[config.mk]
export PLATFORM = asap7
export DESIGN_NAME = dev_router
export DESIGN_NICKNAME = d
export VERILOG_FILES = /design/src/rtl/dev_router.sv
export SDC_FILE = /design/constraint.sdc
export NUM_CORES = 1
export LEC_CHECK = 0
export BUFFER_PORTS_ARGS = -buffer_cell BUFx2_ASAP7_75t_R
export CORE_UTILIZATION = 44
export CORNER = WC
export DETAILED_ROUTE_END_ITERATION = 10
export PLACE_DENSITY_LB_ADDON = 0.15
export SLEW_MARGIN = 20
export SYNTH_ARGS = -nofsm -noshare
export SYNTH_HDL_FRONTEND = slang
export SYNTH_SLANG_ARGS = --single-unit
[constraint.sdc]
# times in ps, capacitances in fF
create_clock -name clk -period 950 [get_ports clk]
set_clock_uncertainty 5 [all_clocks]
set_input_delay 47.5 -clock clk [delete_from_list [all_inputs] [get_ports clk]]
set_output_delay 47.5 -clock clk [all_outputs]
set_load 2 [all_outputs]
[src/rtl/dev_router.sv]
// Address-decoding device router: steers one CPU device request to one of NUM_DEV
// slave channels, enforcing a minimum wait and a timeout, with bus-error reporting.

module dev_router_chk #(
  parameter int NUM_DEV  = 4,
  parameter int MIN_WAIT = 0,
  parameter int TIMEOUT  = 255
) (
  input logic               clk,
  input logic               rst,
  input logic [NUM_DEV-1:0] slv_enable
);

  // Configuration legality and one-hot channel select.
  always @(posedge clk) begin
    if (!rst) begin
      assert (TIMEOUT > MIN_WAIT);
      assert ($onehot0(slv_enable));
    end
  end

endmodule

module dev_router #(
  parameter int                        NUM_DEV   = 4,
  parameter int                        DATA_W    = 32,
  parameter int                        ADDR_W    = 32,
  parameter logic [NUM_DEV*ADDR_W-1:0] ADDR_BASE = '0,
  parameter logic [NUM_DEV*ADDR_W-1:0] ADDR_MASK = '0,
  parameter int                        MIN_WAIT  = 0,
  parameter int                        TIMEOUT   = 255,
  parameter logic [DATA_W-1:0]         ERR_DATA  = 32'hDEAD_BEEF
) (
  input  logic                      clk,
  input  logic                      rst,
  input  logic                      devEnable_i,
  input  logic                      devWrite_i,
  input  logic [ADDR_W-1:0]         devPhysicalAddr_i,
  input  logic [DATA_W/8-1:0]       devByteSelect_i,
  input  logic [DATA_W-1:0]         devDataSave_i,
  output logic [DATA_W-1:0]         devDataLoad_o,
  output logic                      devBusy_o,
  output logic [NUM_DEV-1:0]        slvEnable_o,
  output logic                      slvReadEnable_o,
  output logic [ADDR_W-1:0]         slvAddr_o,
  output logic [DATA_W/8-1:0]       slvByteSelect_o,
  output logic [DATA_W-1:0]         slvDataSave_o,
  input  logic [NUM_DEV*DATA_W-1:0] slvDataLoad_i,
  input  logic [NUM_DEV-1:0]        slvBusy_i,
  output logic                      busErr_o,
  output logic [ADDR_W-1:0]         errAddr_o
);

  localparam int CNT_W = $clog2(TIMEOUT + 1);
  localparam int IDX_W = (NUM_DEV > 1) ? $clog2(NUM_DEV) : 1;

  localparam logic [CNT_W-1:0] CNT_TO  = CNT_W'(TIMEOUT);
  localparam logic [CNT_W-1:0] CNT_MAX = {CNT_W{1'b1}};

  localparam logic [1:0] ST_IDLE   = 2'd0;
  localparam logic [1:0] ST_ACCESS = 2'd1;
  localparam logic [1:0] ST_ERRW   = 2'd2;
  localparam logic [1:0] ST_DONE   = 2'd3;

  logic [1:0]         state_r;
  logic [CNT_W-1:0]   cnt_r;
  logic [IDX_W-1:0]   idx_r;
  logic [NUM_DEV-1:0] match_s;
  logic               hit_s;
  logic [IDX_W-1:0]   hit_idx_s;
  logic               sel_busy_s;
  logic [DATA_W-1:0]  sel_data_s;
  logic               min_ok_s;

  // Address decode; scanning downward lets the lowest matching channel win.
  always_comb begin
    match_s   = '0;
    hit_idx_s = '0;
    for (int i = NUM_DEV - 1; i >= 0; i--) begin
      match_s[i] = ((devPhysicalAddr_i & ADDR_MASK[i*ADDR_W +: ADDR_W]) == ADDR_BASE[i*ADDR_W +: ADDR_W]);
      hit_idx_s  = match_s[i] ? IDX_W'(i) : hit_idx_s;
    end
    hit_s = |match_s;
  end

  // Busy and load data of the channel owning the current access.
  always_comb begin
    sel_busy_s = 1'b0;
    sel_data_s = '0;
    for (int i = 0; i < NUM_DEV; i++) begin
      sel_busy_s = (idx_r == IDX_W'(i)) ? slvBusy_i[i] : sel_busy_s;
      sel_data_s = (idx_r == IDX_W'(i)) ? slvDataLoad_i[i*DATA_W +: DATA_W] : sel_data_s;
    end
  end

  if (MIN_WAIT == 0) begin : g_no_min
    assign min_ok_s = 1'b1;
  end else begin : g_min
    assign min_ok_s = (cnt_r >= CNT_W'(MIN_WAIT));
  end

  assign devBusy_o = ((state_r == ST_IDLE) & devEnable_i) | (state_r == ST_ACCESS) | (state_r == ST_ERRW);

  // Transaction sequencer; completion and timeout both pass through DONE so the CPU sees one uniform handshake.
  always_ff @(posedge clk or posedge rst) begin
    if (rst) begin
      state_r         <= ST_IDLE;
      cnt_r           <= '0;
      idx_r           <= '0;
      slvEnable_o     <= '0;
      slvReadEnable_o <= 1'b1;
      slvAddr_o       <= '0;
      slvByteSelect_o <= '0;
      slvDataSave_o   <= '0;
      devDataLoad_o   <= '0;
      busErr_o        <= 1'b0;
      errAddr_o       <= '0;
    end else begin
      case (state_r)
        ST_IDLE: begin
          busErr_o <= 1'b0;
          if (devEnable_i && hit_s) begin
            slvAddr_o       <= devPhysicalAddr_i;
            slvByteSelect_o <= devByteSelect_i;
            slvDataSave_o   <= devDataSave_i;
            slvReadEnable_o <= ~devWrite_i;
            idx_r           <= hit_idx_s;
            slvEnable_o     <= NUM_DEV'(1'b1) << hit_idx_s;
            cnt_r           <= '0;
            state_r         <= ST_ACCESS;
          end else if (devEnable_i) begin
            errAddr_o <= devPhysicalAddr_i;
            state_r   <= ST_ERRW;
          end
        end
        ST_ACCESS: begin
          cnt_r <= (cnt_r != CNT_MAX) ? cnt_r + CNT_W'(1) : cnt_r;
          if (min_ok_s && !sel_busy_s) begin
            devDataLoad_o <= slvReadEnable_o ? sel_data_s : '0;
            slvEnable_o   <= '0;
            busErr_o      <= 1'b0;
            state_r       <= ST_DONE;
          end else if (cnt_r == CNT_TO) begin
            devDataLoad_o <= ERR_DATA;
            errAddr_o     <= slvAddr_o;
            slvEnable_o   <= '0;
            busErr_o      <= 1'b1;
            state_r       <= ST_DONE;
          end
        end
        ST_ERRW: begin
          devDataLoad_o <= ERR_DATA;
          busErr_o      <= 1'b1;
          state_r       <= ST_DONE;
        end
        ST_DONE: begin
          busErr_o <= 1'b0;
          state_r  <= ST_IDLE;
        end
        default: begin
          slvEnable_o <= '0;
          busErr_o    <= 1'b0;
          state_r     <= ST_IDLE;
        end
      endcase
    end
  end

  dev_router_chk #(
    .NUM_DEV  (NUM_DEV),
    .MIN_WAIT (MIN_WAIT),
    .TIMEOUT  (TIMEOUT)
  ) u_chk (
    .clk        (clk),
    .rst        (rst),
    .slv_enable (slvEnable_o)
  );

endmodule
* Yosys cells after proc, flatten, opt, wreduce, memory -nomap -nowiden *
Cells that the tools add are included.

cells by class
  $add $sub $neg = 1
  eq/ne operators = 8
  mux-type cells = 18
  bitwise operators = 4
  reductions and logical operators = 10

operator list
  kind                                                              count
  32-bit 2-to-1 mux                                                 3
  32-bit case mux with 2 select lines                               1
  8-bit 2-to-1 mux                                                  2
  8-bit case mux with 2 select lines                                1
  4-bit 2-to-1 mux                                                  3
  3-bit AND reduction                                               3
  8-bit by 1-bit adder with 8-bit output (second input constant)    1
  8-bit == test (second input constant)                             1
  8-bit != test (second input constant)                             1
  2-bit case mux with 4 select lines                                1
  4-bit case mux with 2 select lines                                1
  2-bit 2-to-1 mux                                                  3
  2-bit AND reduction                                               3
  2-bit == test (second input constant)                             2
  2-bit nonzero test                                                2
  3-bit by 2-bit != test with 1-bit output (second input constant)  1
  1-bit case mux with 3 select lines                                1
  2-bit by 1-bit == test with 1-bit output (second input constant)  1
  2-bit zero test                                                   1
  1-bit 2-to-1 mux                                                  2
  2-bit by 1-bit != test with 1-bit output (second input constant)  1
  2-bit != test (second input constant)                             1
  1-bit bitwise OR                                                  2
  2-bit OR reduction                                                1
  other kinds (2)                                                   2

word-level totals
  register bits = 148
  input port bits = 204
  output and inout bits = 139
  logic and storage cells = 51

* Logic depth before layout (Yosys ltp) *
Gate-level depths: netlist of run 1.

  depth after elaboration = 4
  mapped depth = 7
  gate-level depth less buffers = 4

* Least setup slack after synthesis of run 1 *
Ideal clock, no wire load.

  kind = reg-to-reg
  from = register cnt_r[3]
  to = register devDataLoad_o[10]
  library setup time = 39.3 ps
  arrival = 373.2 ps
  required time = 905.7 ps
  setup slack = 532.5 ps
  stages on the path, launching flop included = 7
  path buffers = 2
  clock period less this slack = 417.5 ps
  cell sequence = DFFASRHQNx1 OR4x1 OA21x2 OA21x2 BUFx12f BUFx12f AOI22x1

on the way
  word-level cells in the longest chain between the ends = 3

RTL lines
  what                                                       line  source
  start: declaration                                         66    logic [CNT_W-1:0] cnt_r;
  start signal: assignment                                   137   cnt_r <= (cnt_r != CNT_MAX) ? cnt_r + CNT_W'(1) : cnt_r;
  8-bit == test                                              143   end else if (cnt_r == CNT_TO) begin
  3-bit by 2-bit != test with 1-bit output (no source line)  n/a
  2-bit AND reduction (no source line)                       n/a
  end signal: assignment                                     139   devDataLoad_o <= slvReadEnable_o ? sel_data_s : '0;
  end: declaration                                           41    output logic [DATA_W-1:0] devDataLoad_o,

Every way passes these cells.
A chain may end at the register's enable or synchronous reset.

* Worst setup path in the final report of run 1 *
  from = register state_r[0]
  to = register errAddr_o[10]

on the way
  word-level cells in the longest chain between the ends = 2

RTL lines
  what                                      line  source
  start: declaration                        65    logic [1:0] state_r;
  start signal: assignment                  107   state_r <= ST_IDLE;
  start signal: assignment                  130   state_r <= ST_ACCESS;
  start signal: assignment                  133   state_r <= ST_ERRW;
  2-bit by 1-bit == test with 1-bit output  119   case (state_r)
  3-bit AND reduction (no source line)      n/a
  end signal: assignment                    132   errAddr_o <= devPhysicalAddr_i;
  end signal: assignment                    145   errAddr_o <= slvAddr_o;
  end: declaration                          51    output logic [ADDR_W-1:0] errAddr_o

Every way passes these cells.

==> flow_summary.yaml, run 1 <==
logic_synthesis:
  synthCells: 654
  yosysWarnings: 1
  syn_avg_cell_area_um2: 0.148
  synth_xor_area_share_pct: 0
  synth-simple-area-share_pct: 14.0
  synth_area_um2: 96.9
  synth_cell_types: 30
  ys_seq_elements: 145
  yosys.area.top_type: "DFFASRHQNx1"
  synth_comb_area_leader: "compound AO/OA/AOI/OAI gates"
  synth-compound-area-share_pct: 18.1
  synth.yosys.seq_area_share_pct: 56.7
  ys_top_cells_by_area: "DFFASRHQNx1 57%, OA21x2 11%, INVx1 6.7%, OR2x2 6.1%, AOI22x1 3.6%"
  yosysTopAreaCellShare_pct: 56.7
  synth_fa_ha_area_share_pct: 0
sta:
  hold_viol_final: 0
  fin_crit_ps: 572
  finalMaxSlewViolations: 0
  setup_viol_count_final: 0
  slew_headroom_pct: 24.7
  period_share_pct: 60.2
  setup_tns_ps: 0
  rsz0062_at_grt: "no"
  fmax_mhz: 1750
  worst_pin_slew_ps: 241
power_and_ir_drop:
  pwr-share-comb_pct: 43.5
  swShare_pct: 35.5
  power_density_nw_per_um2: 4620
  switching_power_uw: 234
  ir_drop_mv: 1.52
  p_seq_share_pct: 35.9
  power_leakage_nw: 1450
  total_power_uw: 660
  clkPwrFrac_pct: 20.6
  p_int_uw: 424
worst_setup_path:
  worstReg2RegStart: "state_r[0]"
  r2r_end: "errAddr_o[10]"
  crit_path_cell_trace: "INVx5 -> AND2x2 -> AND4x1 -> BUFx2 -> OA21x2"
  crit_path_max_incr_delay_ps: 148
  endpoint_kind: "flop"
  regToRegSetupSlack_ps: 378
  crit_required_ps: 1033
  start_kind: "flop"
  slowest_stage: "DFFASRHQNx1"
  reg2regPathDepth: 5
  worst-path-max-fanout: 18
  path_class: "reg2reg"
  arrival_ps: 655
detailed_routing:
  vias: 8130
  wl_per_cell_um: 1.74
  ant_nets: 0
  drt-total-wl_um: 2370
  drc: 0
  dr.pass1.iters: 4
  avgViaCountPerCell: 5.95
  drtIter0Drc: 144
clock_network:
  postCtsSetupRepairBufs: 0
  cts_tree: "done"
  clock-sinks: 145
  clockBufferDepth: 2
  clock_latency_ps: 122
  cts_resized: 0
  cts_made_buffers: 17
  root_buffer: "BUFx4"
  path_clk_slew_ps: 24
  htree_levels: 4
placed_design:
  port_buffers: 240
  gp_congestion: 0.540
  hpwlAfterDp_um: 1520
hold_path:
  min_delay_worst_endpoint: "devDataLoad_o[7]"
  hold_start: "slvDataLoad_i[7]"
  hp-class: "in2reg"
  hold_depth: 5
global_routing:
  grt_util_all_layers_pct: 9.95
  grt_pass1_vias: 7634
  gr-total-overflow: 0
  grt_pass1_wl_um: 3660
  grt_max_degree: 66
cells_and_area:
  drive_above_1_share_pct: 54.8
  fin_nets: 1449
  fill_cells: 1139
  num_antenna_cells: 0
  area_delta_synth_final_pct: 47.3
floorplanning:
  io_pins: 343
  start_util_pct: 44.9
  coreArea_um2: 216
  dieArea_um2: 284
  rows: 54
  die_h_um: 16.8
  die_x_um: 16.8
status:
  outcome: "finished, final reports clean"
run:
  maxCapViolations: 0
-- per-stage QoR --
step	setup WS (ps)	cell area, um2	hold slack, ps	utilization, %	instances
after floorplan	16.4	103	50.5	-	800
after global placement	386	121	77.6	56.0	1112
after detailed placement	385	121	78.1	56.0	1112
after CTS	381	141	0.0182	65.2	1339
after global routing	363	143	0.0280	66.2	1366
final	378	143	4.63	66.2	1366
-- worst max-delay path, delay by kind of cell, from the launching register on --
kind                   cells  cell delay [ps]
AO/OA/AOI/OAI              1               53
flip-flops                 1              148
AND/OR/NAND/NOR            2              183
buffers and inverters      2              145
-- cell usage after synthesis (all sizes together) --
cell type and n:
NOR2 7, AOI21 1, DFFASRHQN 145, OA22 2
OAI22 3, AND4 1, INV 150, AND2 1
OA211 3, TIELO 1, TIEHI 1, OAI21 1
AOI22 24, AO21 7, AND3 7, OA21 105
NAND2 27, OR2 68, OR3 38, BUF 47
OA221 1, AO22 1, OR4 4, AO32 9
-- cell usage in the layout, fill, tap and decap left out, types with 2 or more instances in the layout --
| master | count |
|---|---|
| NOR2x1 | 7 |
| AOI22x1 | 24 |
| AO21x1 | 7 |
| AO32x1 | 9 |
| OAI22x1 | 3 |
| OA21x2 | 105 |
| DFFASRHQNx1 | 145 |
| INVx4 | 2 |
| INVx1 | 147 |
| INVx5 | 3 |
| NAND2x1 | 26 |
| OR2x2 | 68 |
| OA22x2 | 2 |
| INVx6 | 4 |
| OA211x2 | 3 |
| CKINVDCx5p33 | 2 |
| BUFx10 | 19 |
| BUFx2 | 469 |
| INVx3 | 2 |
| BUFx8 | 2 |
| TIEHIx1 | 145 |
| OR3x1 | 38 |
| TIELOx1 | 3 |
| OR4x1 | 3 |
| AND3x1 | 7 |
-- layout make-up --
class / count / area, um2 / share of cell area [%]
repair buffers: 473 / 34.7 / 24.3
clock inverters: 11 / 1.55 / 1.08
multi-input cells: 310 / 31.1 / 21.8
well taps: 108 / 3.15 / 2.21
inverters: 150 / 6.68 / 4.68
clock buffers: 21 / 4.13 / 2.89
flip-flops and latches: 145 / 55.0 / 38.5
tie cells: 148 / 6.47 / 4.53
-- worst max path at each step --
stage	endpoint	cells after the start	start
2_1_floorplan	slvReadEnable_o	1	rst
3_3_place_gp	errAddr_o[18]	5	state_r[0]
3_5_place_dp	errAddr_o[17]	5	state_r[0]
4_1_cts	errAddr_o[17]	5	state_r[0]
5_1_grt	errAddr_o[17]	5	state_r[0]
6_report	errAddr_o[10]	5	state_r[0]
-- registers in the layout (all words and copies together), names as in the netlist --
| signal | count |
|---|---|
| busErr_o | 1 |
| cnt_r | 8 |
| devDataLoad_o | 32 |
| errAddr_o | 32 |
| slvAddr_o | 32 |
| slvByteSelect_o | 4 |
| slvDataSave_o | 32 |
| slvEnable_o | 1 |
| slvReadEnable_o | 1 |
| state_r | 2 |
-- routing by layer --
layer | vias up | track usage [%] | wire length, um | share of wire (%)
M1 | 3073 | - | - | -
M2 | 4383 | 21.3 | 827 | 35
M3 | 519 | 20.3 | 1170 | 49
M4 | 155 | 4.34 | 257 | 11
M5 | 0 | 2.87 | 113 | 4.8
M6 | 0 | 0 | 0 | 0
M7 | - | 0 | 0 | 0
-- power groups by stage --
stage / registers [mW] / clock network (mW) / logic [mW]
3_3_place_gp: 0.239 / 0 / 0.269
2_1_floorplan: 0.235 / 0 / 0.205
6_report: 0.237 / 0.136 / 0.287
4_1_cts: 0.237 / 0.138 / 0.283
5_1_grt: 0.240 / 0.142 / 0.301
3_5_place_dp: 0.239 / 0 / 0.269
-- kinds of logic (layout without fill, tap and decap cells) --
kind of cell,Yosys count,count (layout)
flip-flops,145,145
buffers and inverters,197,655
AND/OR/NAND/NOR,153,153
AO/OA/AOI/OAI,157,157
other,2,148
-- what timing repair did --
item | CTS | global route
hold buffers | 195 | 25
setup endpoints to repair | 0 | 0
hold endpoints to repair | 157 | 25
Note: power is estimated with default switching activity, not from simulation.
==> run 2: changes to the inputs <==
- ABC_AREA: not set -> 1
- CORE_UTILIZATION: 44 -> 51
- clock period: 950 -> 540 ps (I/O delays scaled with it)
==> run 2 against run 1 <==
Design area grew 15%. Sequential power grew 90%. Worst hold slack lost 5.3 ps. Wire length grew 6.9%. Register-to-register slack lost 310 ps. Sequential share of layout area shrank 5.0 points. The run now ends with hold timing unresolved. Highest routed layer unchanged.
==> flow_summary.yaml, run 2 <==
status:
  outcome: "finished, violations left"
  violations: "hold timing"
worst_setup_path:
  worstReg2RegStart: "state_r[0]"
  critPathTopFamily: "buffers and inverters"
  crit_path_max_incr_delay_ps: 131
  arrival_ps: 486
  timing.critical_path.buf_inv: 3
  start_kind: "flop"
  crit_top_cell: "NOR2x2"
  cp-startpoint: "state_r[0]"
  endpoint_kind: "output pin"
  path_class: "reg2out"
  crit_required_ps: 508
  worst-path-max-fanout: 20
  crit_path_cell_trace: "INVx2 -> NOR2x2 -> NOR2x2 -> BUFx5 -> NAND2x1 -> BUFx2"
  slowest_stage: "DFFASRHQNx1"
floorplanning:
  io_pins: 343
  dieArea_um2: 290
  coreArea_um2: 222
  rows: 55
  die_x_um: 17.0
  die_h_um: 17.0
  start_util_pct: 51.8
clock_network:
  clock_latency_ps: 123
  htree_levels: 4
  root_buffer: "BUFx4"
  cts_tree: "done"
  cts_made_buffers: 17
  clockBufferDepth: 2
  clock-sinks: 145
  path_clk_slew_ps: 24
detailed_routing:
  ant_nets: 0
  vias: 9049
  drc: 0
  avgViaCountPerCell: 5.76
  wl_per_cell_um: 1.61
  drt-total-wl_um: 2530
  dr.pass1.iters: 4
  drtIter0Drc: 174
sta:
  setup_viol_count_final: 0
  fin_crit_ps: 518
  finalMaxSlewViolations: 0
  setup_tns_ps: 0
  worst_hold_slack_ps: -0.717
  period_share_pct: 96.0
  fmax_mhz: 1930
  hold_viol_final: 3
  slew_headroom_pct: 25.7
  rsz0062_at_grt: "no"
  worst_pin_slew_ps: 238
logic_synthesis:
  yosysWarnings: 1
  synth_area_um2: 115
  post-synth-top-count-cell: "INVx1"
  ys_top_cells_by_area: "DFFASRHQNx1 48%, NAND3x1 9.9%, AO21x1 7.8%, NAND2x1 7.8%, NOR2x1 5.6%"
  ys_seq_elements: 145
  synth.yosys.seq_area_share_pct: 47.8
  ys.flop_type: "DFFASRHQNx1"
  synth_cell_types: 24
  synth_common_cells: "147 x INVx1, 145 x DFFASRHQNx1, 103 x AO21x1"
  synthCells: 801
  yosysTopAreaCellShare_pct: 47.8
  yosys.area.top_type: "DFFASRHQNx1"
  syn_avg_cell_area_um2: 0.144
  async_flop_share_pct: 100
global_routing:
  grt_pass1_vias: 8788
  grt_pass1_wl_um: 4000
  grt_util_all_layers_pct: 10.7
  gr-total-overflow: 0
  grt_max_degree: 91
cells_and_area:
  drive_above_1_share_pct: 42.1
  fin_nets: 1654
  mostFrequentLayoutCell: "BUFx2"
  multiInputGateArea_um2: 48.2
  mostFrequentLayoutCells: "524 x BUFx2, 145 x INVx1, 145 x DFFASRHQNx1, 145 x TIEHIx1, 103 x AO21x1"
  num_antenna_cells: 0
  area_delta_synth_final_pct: 42.9
  seq_area_um2: 55.0
  fin_area_um2: 164
  fill_cells: 1101
placed_design:
  gp_congestion: 0.544
  dpl_cell_area_um2: 139
  port_buffers: 240
  hpwlAfterDp_um: 1620
power_and_ir_drop:
  total_power_mw: 1.47
  ir_drop_mv: 3.96
  power_density_nw_per_um2: 8970
  power_leakage_nw: 1500
hold_path:
  hp-class: "in2async"
run:
  maxCapViolations: 0
## run 2: cell types whose count changed after synthesis, sizes merged, moves of 23 or more
| cell | previous run | this run |
|---|---|---|
| NAND2 | 27 | 133 |
| OA21 | 105 | 1 |
| AO21 | 7 | 103 |
| NOR2 | 7 | 81 |
| NAND3 | 0 | 71 |
| OR2 | 68 | 0 |
| OAI21 | 1 | 38 |
| OR3 | 38 | 2 |
| AOI22 | 24 | 1 |
## run 2: what timing repair did
| action | 4_1_cts | 5_1_grt |
|---|---|---|
| setup buffers | 1 | 0 |
| endpoints found under the setup margin | 1 | 1 |
| hold buffers | 259 | 22 |
| pin swaps | 0 | 0 |
| endpoints found under the hold margin | 187 | 15 |
| cloned | 0 | 0 |
| resized for setup | 3 | 1 |
## run 2: path summary, 6_finish.rpt
kind | end | slack [ps] | cells past startpoint
max in group asynchronous | errAddr_o[14] | 347 | 5
worst min register to register | slvEnable_o[0] | 80 | 1
worst max-delay path | devBusy_o | 22 | 6
min in group clk | slvAddr_o[22] | 6 | 5
worst max register to register | slvDataSave_o[3] | 71 | 5
worst min-delay path | devDataLoad_o[21] | -0.7 | 4
## run 2: area by class of cell
| cell class | instances | area share (%) |
|---|---|---|
| Clock inverter | 10 | 0.568 |
| Multi-Input combinational cell | 451 | 29.4 |
| Timing Repair Buffer | 535 | 24.1 |
| Clock buffer | 21 | 2.45 |
| Tap cell | 110 | 1.95 |
| Tie cell | 148 | 3.94 |
| Inverter | 152 | 4.16 |
| Sequential cell | 145 | 33.5 |
## run 2: per-layer routing
metal	wire, um	up-vias	global-route usage, %
M4	237	157	3.44
M5	141	0	3.75
M7	0	-	0
M6	0	0	0
M2	852	4810	21.9
M3	1300	490	23.0
M1	-	3592	-
## run 2: through the flow
| stage | worst slack, ps | std cells | utilization, % |
|---|---|---|---|
| finish | 21.7 | 1572 | 74.0 |
| global route | 0.932 | 1572 | 74.0 |
| detailed placement | 91.0 | 1259 | 62.5 |
| global placement | 95.1 | 1259 | 62.5 |
| CTS | 5.05 | 1550 | 73.2 |
| floorplan | 66.1 | 947 | - |
## run 2: kinds of logic after synthesis
| group | after synthesis | synth area share (%) |
|---|---|---|
| simple gates | 303 | 29.5 |
| compound gates | 148 | 12.4 |
| flops | 145 | 47.8 |
| other cells | 2 | 0.0761 |
| buf+inv | 203 | 10.2 |
## run 2: power breakdown
part | total [mW] | leakage [nW] | switching (mW) | internal, mW
combinational | 0.793 | 1050 | 0.448 | 0.345
sequential | 0.450 | 351 | 0.0645 | 0.385
clock | 0.230 | 97.8 | 0.101 | 0.128
total | 1.47 | 1500 | 0.613 | 0.858
## run 2: worst register-to-register path, stage delays in order (launching register included)
cell,delay [ps]
DFFASRHQNx1,126
AND3x1,72
BUFx6f,105
NOR2x1,76
AO21x1,42
BUFx2,32
==> run 3: changes to the inputs <==
- REMOVE_ABC_BUFFERS: not set -> 1
==> run 3 against run 2 <==
The run now ends clean. Worst hold slack gained 3.6 ps. Clock power increased by 3%. Core utilization increased by 0.84 points. Clock-buffer cell count up 1. Fmax increased by 6.5%. Critical path depth shrank 2. Final cell count is 0.38% higher. Design area up 1.1%. Power rose by 1.4%. Register-to-register slack got worse by 14 ps. Non-clock buffer count is 6 higher. First-iteration DRC count shrank 4.0%.
==> flow_summary.yaml, run 3 (same netlist as run 2, synthesis figures left out) <==
status:
  outcome: "finished, final reports clean"
floorplanning:
  start_util_pct: 51.8
  rows: 55
  die_x_um: 17.0
  io_pins: 343
  dieArea_um2: 290
  die_h_um: 17.0
  coreArea_um2: 222
worst_setup_path:
  start_kind: "flop"
  crit_required_ps: 508
  endpoint_kind: "output pin"
  arrival_ps: 455
  path_class: "reg2out"
  worst-path-max-fanout: 9
global_routing:
  grt_util_m2_pct: 23.8
  gr-total-overflow: 0
  grt_max_degree: 83
  grt_util_all_layers_pct: 11.1
  grt_pass1_wl_um: 4170
  grt_use_m4_pct: 4.55
  grt_util_m3_pct: 22.6
  grt_busiest_layer: "M2"
  grt_pass1_vias: 8801
clock_network:
  postCtsSetupRepairBufs: 0
  cts_made_buffers: 17
  root_buffer: "BUFx4"
  clockBufferDepth: 2
  clock_latency_ps: 123
  clock-sinks: 145
  path_clk_slew_ps: 23
  htree_levels: 4
  cts_tree: "done"
detailed_routing:
  avgViaCountPerCell: 5.85
  vias: 9232
  drtIter0Drc: 167
  drc: 0
  dr.pass1.iters: 6
  drt-total-wl_um: 2690
  ant_nets: 0
  wl_per_cell_um: 1.71
sta:
  finalMaxSlewViolations: 0
  fin_crit_ps: 486
  setup_tns_ps: 0
  slew_headroom_pct: 29.3
  rsz0062_at_grt: "no"
  period_share_pct: 90.1
  hold_viol_final: 0
  worst_pin_slew_ps: 226
  fmax_mhz: 2060
  setup_viol_count_final: 0
  worst_hold_slack_ps: 2.91
placed_design:
  dpl_cell_area_um2: 139
  port_buffers: 240
  gp_congestion: 0.534
  hpwlAfterDp_um: 1660
power_and_ir_drop:
  clkPwrFrac_pct: 15.9
  ir_drop_mv: 4.30
  pwr-share-comb_pct: 53.9
  swShare_pct: 41.5
  power_leakage_nw: 1550
  p_int_uw: 872
  switching_power_uw: 620
  power_density_nw_per_um2: 8990
  p_seq_share_pct: 30.2
cells_and_area:
  mostFrequentLayoutCells: "525 x BUFx2, 145 x INVx1, 145 x DFFASRHQNx1, 145 x TIEHIx1, 103 x AO21x1"
  fill_cells: 1050
  num_antenna_cells: 0
  mostFrequentLayoutCell: "BUFx2"
  fin_area_um2: 166
  drive_above_1_share_pct: 42.4
  fin_util_pct: 74.8
  area_delta_synth_final_pct: 44.5
  fin_nets: 1660
run:
  maxCapViolations: 0
hold_path:
  hp-class: "in2reg"
run 3: timing repair:
| item | CTS | global route |
|---|---|---|
| endpoints found under the hold margin | 165 | 37 |
| hold buffers | 259 | 23 |
| endpoints found under the setup margin | 1 | 0 |
| resized for setup | 1 | 0 |
run 3: power by group through the flow:
stage	clock network, mW	logic [mW]	registers, mW
CTS	0.240	0.788	0.450
global placement	0	0.692	0.452
detailed placement	0	0.698	0.453
floorplan	0	0.555	0.449
finish	0.238	0.806	0.451
global route	0.248	0.846	0.457
run 3: critical path, stage by stage (launching register included):
cell,delay (ps)
DFFASRHQNx1,132
NOR2x2,62
NOR2x2,64
NAND2x1,34
BUFx2,37
run 3: path summary, 6_finish.rpt:
| check | from | to | slack [ps] | cells after the start |
|---|---|---|---|---|
| max | state_r[0] | devBusy_o | 54 | 4 |
| min | slvDataLoad_i[0] | devDataLoad_o[0] | 3 | 6 |
| max reg2reg | state_r[1] | devDataLoad_o[4] | 57 | 6 |
| min reg2reg | slvEnable_o[0] | slvEnable_o[0] | 81 | 1 |
| max in group asynchronous | rst | slvAddr_o[11] | 281 | 9 |
| min in group asynchronous | rst | slvAddr_o[0] | 20 | 6 |
run 3: area by class of cell:
type                       instances  area, um2  area share (%)
multi-input combinational        451       48.2            29.0
sequential                       145       55.0            33.1
timing repair buffer             541       41.1            24.7
clock buffer                      22       4.30            2.59
clock inverter                     9       1.06           0.641
tie                              148       6.47            3.90
tap                              110       3.21            1.93
inverter                         152       6.81            4.10
run 3: routing by layer:
| layer | wire (um) | part of all wire, % |
|---|---|---|
| M7 | 0 | 0 |
| M6 | 0 | 0 |
| M5 | 159 | 5.9 |
| M4 | 336 | 12 |
| M3 | 1330 | 49 |
| M2 | 872 | 32 |
run 3: metrics by stage:
stage	power [mW]	setup slack, ps	std cells
floorplan	1.00	-956	896
global placement	1.14	73.3	1260
detailed placement	1.15	70.6	1260
CTS	1.48	46.7	1550
global route	1.55	30.2	1578
finish	1.49	53.5	1578
